==> src/rtl/div_unit_e.sv <==
// Iterative RV32M DIV/DIVU/REM/REMU unit for the EX stage.
// Radix-2 restoring division, one quotient bit per cycle, with stall and flush handshake.
module div_unit_e #(
    parameter int unsigned XLEN = 32
) (
    input  logic            clk,
    input  logic            rst_n,
    input  logic            StartE,
    input  logic [1:0]      DivOpE,
    input  logic [XLEN-1:0] SrcAE,
    input  logic [XLEN-1:0] SrcBE,
    input  logic            FlushE,
    output logic            BusyE,
    output logic            DoneE,
    output logic [XLEN-1:0] ResultE
);

    localparam int unsigned CntW = $clog2(XLEN);

    typedef enum logic [1:0] {StIdle, StCalc, StDone} state_e;

    state_e          r_state;
    logic [CntW-1:0] r_cnt;
    logic            r_sel_rem;
    logic            r_neg_q;
    logic            r_neg_r;
    logic [XLEN-1:0] r_rem;
    logic [XLEN-1:0] r_quo;
    logic [XLEN-1:0] r_dvsr;
    logic [XLEN-1:0] r_result;

    logic            w_signed;
    logic            w_sign_a;
    logic            w_sign_b;
    logic [XLEN-1:0] w_abs_a;
    logic [XLEN-1:0] w_abs_b;
    logic [XLEN-1:0] w_min;
    logic            w_div_zero;
    logic            w_ovf;
    logic [XLEN:0]   w_rem_sh;
    logic            w_ge;
    logic [XLEN-1:0] w_diff;
    logic [XLEN-1:0] w_rem_nx;
    logic [XLEN-1:0] w_quo_nx;
    logic [XLEN-1:0] w_rem_fix;
    logic [XLEN-1:0] w_quo_fix;
    logic            w_last;

    always_comb begin
        w_signed   = ~DivOpE[0];
        w_sign_a   = w_signed & SrcAE[XLEN-1];
        w_sign_b   = w_signed & SrcBE[XLEN-1];
        w_abs_a    = w_sign_a ? -SrcAE : SrcAE;
        w_abs_b    = w_sign_b ? -SrcBE : SrcBE;
        w_min      = {1'b1, {(XLEN-1){1'b0}}};
        w_div_zero = (SrcBE == '0);
        w_ovf      = w_signed & (SrcAE == w_min) & (SrcBE == '1);
    end

    // The shifted partial remainder is below 2*divisor, so the difference fits in XLEN bits
    // whenever the trial subtraction succeeds.
    always_comb begin
        w_rem_sh  = {r_rem, r_quo[XLEN-1]};
        w_ge      = (w_rem_sh >= {1'b0, r_dvsr});
        w_diff    = w_rem_sh[XLEN-1:0] - r_dvsr;
        w_rem_nx  = w_ge ? w_diff : w_rem_sh[XLEN-1:0];
        w_quo_nx  = {r_quo[XLEN-2:0], w_ge};
        w_rem_fix = r_neg_r ? -w_rem_nx : w_rem_nx;
        w_quo_fix = r_neg_q ? -w_quo_nx : w_quo_nx;
        w_last    = (r_cnt == CntW'(XLEN-1));
    end

    always_ff @(posedge clk or negedge rst_n) begin
        if (!rst_n) begin
            r_state   <= StIdle;
            r_cnt     <= '0;
            r_sel_rem <= 1'b0;
            r_neg_q   <= 1'b0;
            r_neg_r   <= 1'b0;
            r_rem     <= '0;
            r_quo     <= '0;
            r_dvsr    <= '0;
            r_result  <= '0;
        end else if (FlushE) begin
            r_state <= StIdle;
        end else begin
            unique case (r_state)
                StIdle: begin
                    if (StartE) begin
                        r_sel_rem <= DivOpE[1];
                        r_neg_q   <= w_sign_a ^ w_sign_b;
                        r_neg_r   <= w_sign_a;
                        r_dvsr    <= w_abs_b;
                        r_cnt     <= '0;
                        if (w_div_zero) begin
                            r_result <= DivOpE[1] ? SrcAE : '1;
                            r_state  <= StDone;
                        end else if (w_ovf) begin
                            r_result <= DivOpE[1] ? '0 : w_min;
                            r_state  <= StDone;
                        end else begin
                            r_rem   <= '0;
                            r_quo   <= w_abs_a;
                            r_state <= StCalc;
                        end
                    end
                end
                StCalc: begin
                    r_rem <= w_rem_nx;
                    r_quo <= w_quo_nx;
                    r_cnt <= r_cnt + 1'b1;
                    if (w_last) begin
                        r_result <= r_sel_rem ? w_rem_fix : w_quo_fix;
                        r_state  <= StDone;
                    end
                end
                // StartE may still be high here: it is the finished instruction leaving E.
                StDone:  r_state <= StIdle;
                default: r_state <= StIdle;
            endcase
        end
    end

    assign BusyE   = ((r_state == StIdle) & StartE) | (r_state == StCalc);
    assign DoneE   = (r_state == StDone);
    assign ResultE = r_result;

endmodule

==> config.mk <==
export PLATFORM = ihp-sg13g2
export DESIGN_NAME = div_unit_e
export DESIGN_NICKNAME = d
export VERILOG_FILES = /design/src/rtl/div_unit_e.sv
export SDC_FILE = /design/constraint.sdc
export NUM_CORES = 1
export LEC_CHECK = 0
export BUFFER_PORTS_ARGS = -buffer_cell sg13g2_buf_2
export CAP_MARGIN = 20
export CORE_ASPECT_RATIO = 1.75
export CORE_MARGIN = 25
export CORE_UTILIZATION = 41
export DETAILED_ROUTE_END_ITERATION = 7
export PLACE_DENSITY_LB_ADDON = 0.15
export SYNTH_ARGS = -nofsm -noshare
export SYNTH_HDL_FRONTEND = slang
export SYNTH_SLANG_ARGS = --single-unit
==> constraint.sdc <==
create_clock -name clk -period 4 [get_ports clk]
set_clock_uncertainty 0.15 [all_clocks]
set_input_delay 0.8 -clock clk [delete_from_list [all_inputs] [get_ports clk]]
set_output_delay 0.8 -clock clk [all_outputs]
set_load 0.02 [all_outputs]
After elaboration in Yosys (flattened, before gate mapping):

Index checks and enable logic that the tools add are counted.

* register bits: 138
* latch bits: 0
* RAM bits: 0
* bits in read-only memories: 0
* output and inout port bits: 34
* word-level logic and storage cells: 74
* memories: 0

* $add $sub $neg: 6
* multiply operators: 0
* divide/modulo/power cells: 0
* magnitude comparators: 1
* equality and inequality tests: 12
* shifts and indexed selects: 0
* mux-type cells: 29
* bitwise logic cells: 9
* reduce and logical (&&, ||, !) cells: 8

Operators with widths (count)
* $mux 32: 18
* $pmux 32 s2: 3
* $neg 32->32: 4
* $eq 32x32->1 const B: 2
* $ge 33x32->1: 1
* $logic_not 32->1: 1
* $sub 32x32->32: 1
* $mux 2: 5
* $pmux 5 s2: 1
* $reduce_and 5->1: 2
* $ne 3x3->1 const B: 3
* $ne 2x2->1 const B: 4
* $reduce_and 3->1: 2
* $add 5x1->5 const B: 1
* $and 1x1->1: 5
* $eq 5x5->1 const B: 1
* $mux 5: 1
* $pmux 2 s2: 1
* $eq 2x1->1 const B: 1
* $eq 2x2->1 const B: 1
* $logic_not 2->1: 1
* $not 1->1: 2
* $reduce_and 2->1: 1
* $reduce_bool 2->1: 1
* 2 further kinds: 2

Depth between registers and ports, before layout:

Gate-level depths: netlist of the first run.

* depth in word-level cells: 8
* gate-level depth with buffers: 25

Least setup slack after synthesis of the first run:

OpenSTA, ideal clock, no wires.

* kind: input to register
* start point: input port SrcBE[4]
* end point: register r_quo[21]
* arrival: 3.139 ns
* data required time: 3.728 ns
* setup slack: 0.588 ns
* stages on the path: 21
* path buffers: 7
* path through: buf_2 -> nor3_1 -> nand4_1 -> nor4_2 -> and4_1 -> buf_2 -> nand4_1 -> nor4_2 -> nand2b_2 -> or3_1 -> buf_2 -> nor4_2 -> nand2b_2 -> nor3_2 -> buf_4 -> a21oi_1 -> o21ai_1 -> buf_2 -> buf_8 -> buf_4 -> o21ai_1

* cells in the longest elaborated chain, start to end: 4
* elaborated cells between the ends (all ways): 6
* classes of those cells: eq/ne (3); bitwise (1); reduce/logical (2)

Ends and longest elaborated chain
* start, declared: RTL line 11 `input logic [XLEN-1:0] SrcBE,`
* $eq 32x32->1: RTL line 57 `w_ovf = w_signed & (SrcAE == w_min) & (SrcBE == '1);`
* $and 1x1->1: RTL line 57
* $ne 2x2->1 (no line)
* $reduce_and 5->1 (no line) (*)
* end signal, assigned: RTL line 103 `r_quo <= w_abs_a;`
* end signal, assigned: RTL line 110 `r_quo <= w_quo_nx;`
* end, declared: RTL line 28 `logic [XLEN-1:0] r_quo;`

Every way passes the cells marked *; elsewhere a longest branch is shown, timed or not.
A chain may end at the register's enable or synchronous reset.

Worst setup path after layout of the first run:

* start point: register r_dvsr[28]
* end point: register r_result[29], in the netlist ResultE[29]

* cells in the longest elaborated chain, start to end: 7
* elaborated cells between the ends (all ways): 10
* classes of those cells: add/sub (3); order compare (1); mux (6)

Ends and longest elaborated chain
* start, declared: RTL line 29 `logic [XLEN-1:0] r_dvsr;`
* start signal, assigned: RTL line 93 `r_dvsr <= w_abs_b;`
* $sub 32x32->32 / $ge 33x32->1 (equally long branches): RTL line 65, 64
* $mux 32: RTL line 66 `w_rem_nx = w_ge ? w_diff : w_rem_sh[XLEN-1:0];`
* $neg 32->32: RTL line 68 `w_rem_fix = r_neg_r ? -w_rem_nx : w_rem_nx;`
* $mux 32: RTL line 68
* $mux 32 (*): RTL line 113 `r_result <= r_sel_rem ? w_rem_fix : w_quo_fix;`
* $mux 32 (*): RTL line 112 `if (w_last) begin`
* $pmux 32 s2 (*): RTL line 87 `unique case (r_state)`
* end signal, assigned: RTL line 96 `r_result <= DivOpE[1] ? SrcAE : '1;`
* end signal, assigned: RTL line 99 `r_result <= DivOpE[1] ? '0 : w_min;`
* end signal, assigned: RTL line 113
* end, declared: RTL line 30 `logic [XLEN-1:0] r_result;`

Every way passes the cells marked *; elsewhere a longest branch is shown, timed or not. The select of a mux whose other input is x is not followed.

==> impl_results.md, run 1 <==
- Failing checks: max-fanout violations
- Latest clock arrival within the worst-skew pair: 0.30 ns
- Peak supply drop: 9.797 mV
- Worst slew pin tran: 0.4406 ns
- Post-route ant nets: 0
- CP Cell Sequence: inv_2, nor2_1, nor4_1, nand4_1, nor4_2, and2_1, a21oi_2, buf_2, buf_2, buf_1, nor3_1, o21ai_1, nand3_1, nand4_1, buf_1, nor4_2, and4_1, a21oi_1, xor2_1, a21o_1, a22oi_1
- CP startpoint kind: flip-flop
- Starting density of the core: 41.50%
- Top cell type's share of synthesized area: 29.60%
- Max stage delay on crit path: 0.28 ns
- Core area: 0.05505 sq mm
- Area leader, netlist: dfrbpq_1
- Setup-failing EPs final: 0
- Vias per inst: 6.622
- Switching part of the total power: 37.86%
- Reg-to-Reg Start: r_dvsr[28]
- Register Area: 0.006760 sq mm
- Fin. Hold Viols: 0
- Die extent in x: 228.4 microns
- Detailed Place HPWL: 48340 microns
- Origin of the worst setup path: r_dvsr[28]
- Crit path time final: 3.659 ns
- Reg power frac: 31.7%
- CP max FO: 7
- Post-synthesis mux area share: 1.271%
- Final WL: 58310 microns
- Sequential share of the synthesized area: 29.60%
- Run status: complete, but fails checks
- Post-synthesis simple-gate area fraction: 27.40%
- Max-cap viol count: 0
- Ys Warns: 1
- CTS resizes: 0
- First-pass iteration count of the detailed router: 4
- P_sw: 3751 uW
- Commonest non-fill, non-tap cells in the layout: 234 x nand2_1, 223 x o21ai_1, 148 x buf_1
- Type of the worst setup path: flip-flop to flip-flop
- Initial antenna violation count: 0
- HP Class: flip-flop to flip-flop
- GRT overflow: 0
- Crit path DAT: 3.68 ns
- CTS tree: done
- Leak Pwr: 1.999 uW
- # Taps: 0
- #FFs+latches synth: 138
- # fillers: 3444
- Critical path capture point type: flip-flop
- Nets: 1930
- P&R area growth vs syn: 9.936%
- Post-Syn Area: 0.02284 sq mm
- Area contributors post-synth: dfrbpq_1 30%, o21ai_1 8.9%, xnor2_1 8.2%
- Layout Cell Area excl Fill: 0.02511 sq mm
- Complex-gate fraction of the synthesized area: 17.89%
- Clock tree buffer depth: 3
- Fin cells: 1868
- Top FF cell, synth: dfrbpq_1
- Layout cell share with drive strength beyond 1: 11.78%
- Synth cell types: 39
- Inserted Diodes: 0
- CTS buffer count: 49
- Mapped Cells: 1765
- Area occupied by multi-input gates: 0.01324 sq mm
- DIE HEIGHT: 362.3 microns
- Fmax: 273.3 MHz
- Required @ worst endpoint: 4.02 ns
- RSZ-0062 raised after global routing: false
- Combinational share of power: 43.9%
- Site Rows: 82
- Vias in the first global route: 11830
- Critical Path Sink: ResultE[29]
- Fin crit share: 91.47%
- First-pass GRT wire length: 86270 microns
- Slowest cell on crit path: nor4_2
- Synthesized net count: 1835
- Core Util, Final: 45.62%
- Power share of the clock group: 24.4%
- GRT Overall Usage: 9.341%
- Xor-xnor portion of the synthesized cell area: 11.37%
- I/O pin count: 104
- CTS H-tree lvls: 5
- DRC: 0
- Final Power: 9906 uW
- Largest net degree at the start of global routing: 17
- Cell internal pwr: 6153 uW
- Syn Area/Cell: 12.94 sq um
- Drt wl/cell: 31.22 microns
- Commonest non-fill, non-tap cell in the layout: nand2_1
- Worst r2r dst: ResultE[29]
- Final slew viol count: 0
- Input/output buffers: 103
- Sink Count: 138
- Main combinational cell family by area after synthesis: simple AND/OR/NAND/NOR gates
- Final Wtd Congestion: 0.5292
- Flop2flop setup slack: 0.34 ns
- Area of the die: 0.08275 sq mm
- Number of DRC markers in iteration 0: 946
- Clk slew on worst S/H paths: 0.02 ns
- FF-to-FF path depth: 21
- Pins over their fanout limit: 1
- Max-slew headroom: 82.43%
- Total negative slack: 0 ns
- Root Buffer: buf_16
- Dpl cell area: 0.02281 sq mm
- Vias: 12370
- Placed Cells: 1807
- Power Density: 394.4 mW/mm^2
[synth_stat cells, types with 15 or more instances]
cell type,instances
nand4_1,26
buf_2,54
nand3_1,33
and2_1,22
a221oi_1,27
nor2b_1,42
nand2b_1,67
nor3_1,39
mux2_1,16
dfrbpq_1,138
a22oi_1,24
nor4_1,19
inv_1,60
a21o_1,21
or3_1,15
a21oi_1,115
nand2_1,234
buf_8,18
o21ai_1,223
xnor2_1,129
nor2_1,145
buf_4,33
buf_1,131
xor2_1,50
[through the flow]
step / setup WS, ns / hold slack (ns)
2_1_floorplan: 0.5885 / 0.1125
3_3_place_gp: 0.1695 / 0.1250
3_5_place_dp: 0.1162 / 0.1275
4_1_cts: 0.2296 / 0.1332
5_1_grt: 0.1044 / 0.1452
6_report: 0.3413 / 0.1291
[power by group through the flow]
stage / registers (uW) / logic, uW / clock network (uW)
6_report: 3140 / 4350 / 2410
5_1_grt: 3220 / 4820 / 2500
2_1_floorplan: 2870 / 3610 / 0
3_5_place_dp: 3160 / 4320 / 0
3_3_place_gp: 3160 / 4290 / 0
4_1_cts: 3150 / 4350 / 2430
[worst max-delay path, delay by kind of cell (launching register included)]
kind	cells	cell delay [ns]
buffers and inverters	5	0.64
AOI/OAI and AO/OA	5	0.57
xor gates and xnor gates	1	0.26
and+or+nand+nor	10	1.68
DFF	1	0.24
[layer usage]
layer	wire length, microns	GRT usage (%)	part of all wire, %	vias to the layer above
Metal2	32190	25.66	55	5773
Metal4	3988	0.5384	6.8	2
Metal3	22110	12.53	38	436
Metal1	-	-	-	6158
Metal5	20	0	0.034	-
[logic make-up (layout without fill, tap and decap cells)]
| family | count (synthesis) | count (layout) |
|---|---|---|
| AND/OR/NAND/NOR | 711 | 711 |
| AO/OA/AOI/OAI | 417 | 417 |
| buffers and inverters | 304 | 407 |
| XOR/XNOR | 179 | 179 |
| flip-flops | 138 | 138 |
| multiplexers | 16 | 16 |
[state kept, by name (all words and copies together) (netlist names)]
signal	cells
r_rem	32
ResultE	32
r_state	2
r_cnt	5
r_neg_q	1
r_quo	32
r_dvsr	32
r_neg_r	1
r_sel_rem	1
[worst min path at each step]
| stage | slack (ns) | end | start | cells past startpoint |
|---|---|---|---|---|
| after floorplan | 0.11 | r_rem[31] | r_rem[31] | 2 |
| after global placement | 0.12 | ResultE[11] | ResultE[11] | 2 |
| after detailed placement | 0.13 | ResultE[11] | ResultE[11] | 2 |
| after CTS | 0.13 | ResultE[8] | ResultE[8] | 2 |
| after global routing | 0.15 | ResultE[26] | ResultE[26] | 2 |
| final | 0.13 | ResultE[8] | ResultE[8] | 2 |
[final cells by class]
type,instances,area share (%)
Clock buffer,49,8.851
Clock inverter,10,0.2167
Inverter,65,1.459
Multi-Input combinational cell,1323,52.71
Sequential cell,138,26.92
Timing Repair Buffer,283,9.848
[timing repair]
item / CTS / global route
hold buffers: 0 / 0
setup buffers: 0 / 2
endpoints found under the setup margin: 0 / 7
No activity file was read; power rests on OpenSTA's default activity.
==> run 2: changes to the inputs <==
--- a/config.mk
+++ b/config.mk
@@ -5,12 +5,12 @@
 export SDC_FILE = /design/constraint.sdc
 export NUM_CORES = 1
 export LEC_CHECK = 0
-export BUFFER_PORTS_ARGS = -buffer_cell sg13g2_buf_2
 export CAP_MARGIN = 20
 export CORE_ASPECT_RATIO = 1.75
 export CORE_MARGIN = 25
 export CORE_UTILIZATION = 41
 export DETAILED_ROUTE_END_ITERATION = 7
+export DONT_BUFFER_PORTS = 1
 export PLACE_DENSITY_LB_ADDON = 0.15
 export SYNTH_ARGS = -nofsm -noshare
 export SYNTH_HDL_FRONTEND = slang
==> impl_results.md, run 2 (synthesized netlist as in run 1, its figures left out) <==
- Run status: complete, but fails checks
- Failing checks: max-fanout violations
- First-pass GRT wire length: 84290 microns
- Sink Count: 138
- Leak Pwr: 2.065 uW
- Commonest non-fill, non-tap cells in the layout: 234 x nand2_1, 223 x o21ai_1, 145 x nor2_1
- Max stage delay on crit path: 0.29 ns
- Origin of the worst setup path: r_quo[31]
- Type of the worst setup path: flip-flop to flip-flop
- GRT Max-Usage Layer: Metal2
- First-pass iteration count of the detailed router: 5
- Starting density of the core: 41.50%
- GRT overflow: 0
- Dpl cell area: 0.02163 sq mm
- Final Wtd Congestion: 0.5800
- RSZ-0062 raised after global routing: false
- Clk slew on worst S/H paths: 0.02 ns
- Layout Cell Area excl Fill: 0.02391 sq mm
- # Taps: 0
- Power Density: 407.6 mW/mm^2
- Initial antenna violation count: 0
- Drt wl/cell: 33.08 microns
- Crit path time final: 3.715 ns
- Core area: 0.05505 sq mm
- Commonest non-fill, non-tap cell in the layout: nand2_1
- Slowest cell on crit path: a221oi_1
- DIE HEIGHT: 362.3 microns
- Fin crit share: 92.87%
- Dpl ws: 0.05038 ns
- Worst slew pin tran: 0.5942 ns
- Nets: 1800
- CP startpoint kind: flip-flop
- CP max FO: 8
- Min-delay src: r_rem[31]
- Vias per inst: 6.933
- Total negative slack: 0 ns
- Die extent in x: 228.4 microns
- Vias in the first global route: 11420
- CTS tree: done
- Layout cell share with drive strength beyond 1: 6.157%
- Pins over their fanout limit: 1
- Input/output buffers: 0
- Core Util, Final: 43.44%
- Root Buffer: buf_16
- Largest net degree at the start of global routing: 139
- Setup-failing EPs final: 0
- Final WL: 57500 microns
- Max-cap viol count: 0
- Max-slew headroom: 76.30%
- Site Rows: 82
- Required @ worst endpoint: 4.02 ns
- CTS H-tree lvls: 5
- Fmax: 269.2 MHz
- Area of the die: 0.08275 sq mm
- Number of DRC markers in iteration 0: 1051
- Hold buffers post-CTS: 0
- HP Class: flip-flop to flip-flop
- Final slew viol count: 0
- Clock tree buffer depth: 3
- CTS buffer count: 49
- GRT Metal4 Usage: 0.8886%
- P&R area growth vs syn: 4.686%
- GRT Overall Usage: 9.172%
- Latest clock arrival within the worst-skew pair: 0.30 ns
- Fin. Hold Viols: 0
- Post-route ant nets: 0
- Reg-to-Reg Start: r_quo[31]
- Crit path DAT: 3.74 ns
- Grt Metal2 use: 24.41%
- Setup ws final: 0.2850 ns
- Metal3 Use GR: 12.64%
- I/O pin count: 104
- Detailed Place HPWL: 46450 microns
- Critical path capture point type: flip-flop
- CP Cell Sequence: nand2b_2, a221oi_1, or3_1, buf_1, a21o_2, nand3_1, buf_1, and2_1, nor4_1, a221oi_1, nor4_2, and3_1, nand4_1, buf_1, nor4_2, nand3_1, nand2_1, xnor2_1, a221oi_1, o21ai_1
- Peak supply drop: 7.830 mV
- Vias: 12050
- Inserted Diodes: 0
- DRC: 0
-- run 2: cell count changes in the layout (fill, tap and decap cells not counted), sizes merged --
| cell | before | now |
|---|---|---|
| buf | 332 | 202 |
-- run 2: cell type report --
cell class	instances	area (sq um)
inverters	65	366.5
fillers	3494	31140
multi-input cells	1323	13240
flip-flops and latches	138	6760
clock buffers	49	2223
repair buffers	153	1274
clock inverters	10	54.43
-- run 2: critical path: cells and delay by family (launching register included) --
family / cells / cell delay (ns)
compound gates: 5 / 0.85
xor+xnor: 1 / 0.13
buf+inv: 3 / 0.45
flops: 1 / 0.24
simple gates: 11 / 1.77
-- run 2: repair_timing --
action                                  4_1_cts  5_1_grt
gates resized for setup                       0        0
endpoints found under the setup margin        0        2
setup buffers                                 0        1
hold endpoints to repair                      0        0
-- run 2: per-layer routing --
layer	vias to the layer above	wire length, microns
Metal4	6	4071
Metal5	-	19
Metal2	5703	30820
Metal3	456	22580
Metal1	5884	-
-- run 2: worst paths after layout --
check | cells past startpoint | slack, ns | endpoint
min in group asynchronous | 0 | 0.46 | ResultE[15]
max in group asynchronous | 0 | 3.09 | r_dvsr[31]
setup reg to reg | 20 | 0.29 | ResultE[25]
hold reg to reg | 2 | 0.14 | r_rem[31]
setup / recovery | 20 | 0.29 | ResultE[25]
hold / removal | 2 | 0.14 | r_rem[31]
-- run 2: report_power, final --
part	internal (uW)	switching, uW
Clock	1780	629
Combinational	1620	2480
Sequential	2670	568
-- run 2: through the flow --
stage	total power [uW]	std cells	hold WS [ns]
finish	9747	1738	0.1390
detailed placement	7323	1678	0.1310
floorplan	6475	1765	0.1125
CTS	9779	1737	0.1367
global route	10370	1738	0.1626
global placement	7320	1678	0.1262
==> run 3: changes to the inputs <==
--- a/config.mk
+++ b/config.mk
@@ -8,7 +8,7 @@
 export CAP_MARGIN = 20
 export CORE_ASPECT_RATIO = 1.75
 export CORE_MARGIN = 25
-export CORE_UTILIZATION = 41
+export CORE_UTILIZATION = 54
 export DETAILED_ROUTE_END_ITERATION = 7
 export DONT_BUFFER_PORTS = 1
 export PLACE_DENSITY_LB_ADDON = 0.15
==> impl_results.md, run 3 (synthesized netlist as in run 1, its figures left out) <==
- Area of the die: 0.06618 sq mm
- Wl on Metal2: 29380 microns
- I/O pin count: 104
- Final slew viol count: 0
- Hold endpoint: r_rem[31]
- Commonest non-fill, non-tap cell in the layout: nand2_1
- Total negative slack: 0 ns
- Pins over their fanout limit: 1
- Root Buffer: buf_8
- Core area: 0.04148 sq mm
- Clock tree buffer depth: 3
- Inserted Diodes: 0
- Min-delay src: r_rem[31]
- Layout cell share with drive strength beyond 1: 6.333%
- Hold buffers post-CTS: 0
- Input/output buffers: 0
- Fin crit share: 92.93%
- Sink Count: 138
- Number of DRC markers in iteration 0: 1049
- Vias: 12260
- Commonest non-fill, non-tap cells in the layout: 234 x nand2_1, 223 x o21ai_1, 145 x nor2_1
- Vias per inst: 7.059
- Cell internal pwr: 5571 uW
- P&R area growth vs syn: 1.660%
- DRC: 0
- Power share of the clock group: 18.8%
- Placed Cells: 1676
- Site Rows: 71
- GRT Overall Usage: 11.31%
- Metal3 routed wirelength: 20870 microns
- Crit path time final: 3.717 ns
- Reg-to-Reg Start: r_dvsr[0]
- Worst slew pin tran: 0.4944 ns
- Clk slew on worst S/H paths: 0.03 ns
- Latest clock arrival within the worst-skew pair: 0.38 ns
- Hold Crit Depth: 2
- Final Wtd Congestion: 0.5424
- Max-cap viol count: 0
- Fin cells: 1737
- Worst r2r dst: ResultE[29]
- Type of the worst setup path: flip-flop to flip-flop
- Final WL: 56690 microns
- HP Class: flip-flop to flip-flop
- CP max FO: 7
- Die extent in x: 205.5 microns
- First-pass iteration count of the detailed router: 5
- Setup-failing EPs final: 0
- Switching part of the total power: 39.65%
- Largest net degree at the start of global routing: 139
- CTS H-tree lvls: 5
- Detailed Place HPWL: 45270 microns
- Vias in the first global route: 11160
- Power Density: 397.6 mW/mm^2
- Leak Pwr: 1.244 uW
- Metal4 WL: 6389 microns
- Crit path DAT: 3.82 ns
- Failing checks: max-fanout violations
- Initial antenna violation count: 0
- First-pass GRT wire length: 83210 microns
- CTS tree: done
- # fillers: 2423
- Drt wl/cell: 32.64 microns
- CTS buffer count: 49
- Flop2flop setup slack: 0.28 ns
- P_sw: 3660 uW
- # Taps: 0
- Fin. Hold Viols: 0
- Reg power frac: 35.0%
- Critical path capture point type: flip-flop
- Required @ worst endpoint: 4.10 ns
- Max-slew headroom: 80.28%
- Final Power: 9233 uW
- Starting density of the core: 55.07%
- Fmax: 269.0 MHz
- Peak supply drop: 11.73 mV
- Post-route ant nets: 0
- RSZ-0062 raised after global routing: false
- Run status: complete, but fails checks
- Nets: 1799
- CP startpoint kind: flip-flop
- DIE HEIGHT: 322.1 microns
- Combinational share of power: 46.2%
- FF-to-FF path depth: 20
- GRT overflow: 0
run 3: changes by cell type in the layout (fill, tap and decap cells not counted), sizes merged:
cell	delta
buf	-1
run 3: cell type report:
cell class              instances  area [sq um]  share of cell area (%)
multi-input cells            1323         13240                   57.00
inverters                      65         366.5                   1.578
repair buffers                152          1301                   5.602
clock buffers                  49          1504                   6.477
flip-flops and latches        138          6760                   29.11
clock inverters                10         54.43                  0.2344
run 3: per-layer routing:
layer	track usage (%)	vias to the layer above	part of all wire [%]
Metal1	-	5863	-
Metal2	31.09	5779	52
Metal3	14.32	610	37
Metal4	1.903	9	11
Metal5	0	-	0.11
run 3: power groups by stage:
stage               registers [uW]  clock network [uW]  logic, uW
global route                  3310                1820       4690
CTS                           3240                1740       4210
finish                        3230                1740       4270
floorplan                     2870                   0       3610
global placement              3250                   0       4140
detailed placement            3240                   0       4180
run 3: per-stage QoR:
stage               hold slack, ns  cell area (sq um)  worst slack [ns]  utilization, %
finish                      0.1314              23220            0.2829           55.98
CTS                         0.1342              23190            0.2335           55.91
global placement            0.1307              21630            0.1382           52.15
global route                0.1498              23220           0.01081           55.98
detailed placement          0.1262              21630           0.06214           52.15
floorplan                   0.1125              22840            0.5885               -
run 3: repair_timing:
action                     in CTS  in global routing
gates resized for setup         0                  0
hold endpoints to repair        0                  0
setup buffers                   0                  2
setup endpoints to repair       0                  8
run 3: worst max path at each step:
stage,start,to,cells after the start
after floorplan,SrcBE[4],r_quo[21],21
after global placement,SrcBE[2],ResultE[27],17
after detailed placement,SrcBE[2],ResultE[28],17
after CTS,r_quo[31],ResultE[29],19
after global routing,r_quo[31],ResultE[29],24
final,r_dvsr[0],ResultE[29],20
run 3: critical path, cell delays in order (launching register included):
cell      delay (ns)
dfrbpq_1        0.26
nor2b_2         0.19
a221oi_1        0.13
a21oi_2         0.16
nand2_2         0.14
nand4_1         0.08
buf_2           0.10
nand4_1         0.16
buf_8           0.13
a21oi_2         0.11
mux2_1          0.24
nor4_2          0.22
and3_1          0.22
nand4_1         0.17
buf_4           0.14
nor4_2          0.18
and4_1          0.26
a21oi_1         0.10
xor2_1          0.14
a21o_1          0.20
a22oi_1         0.09
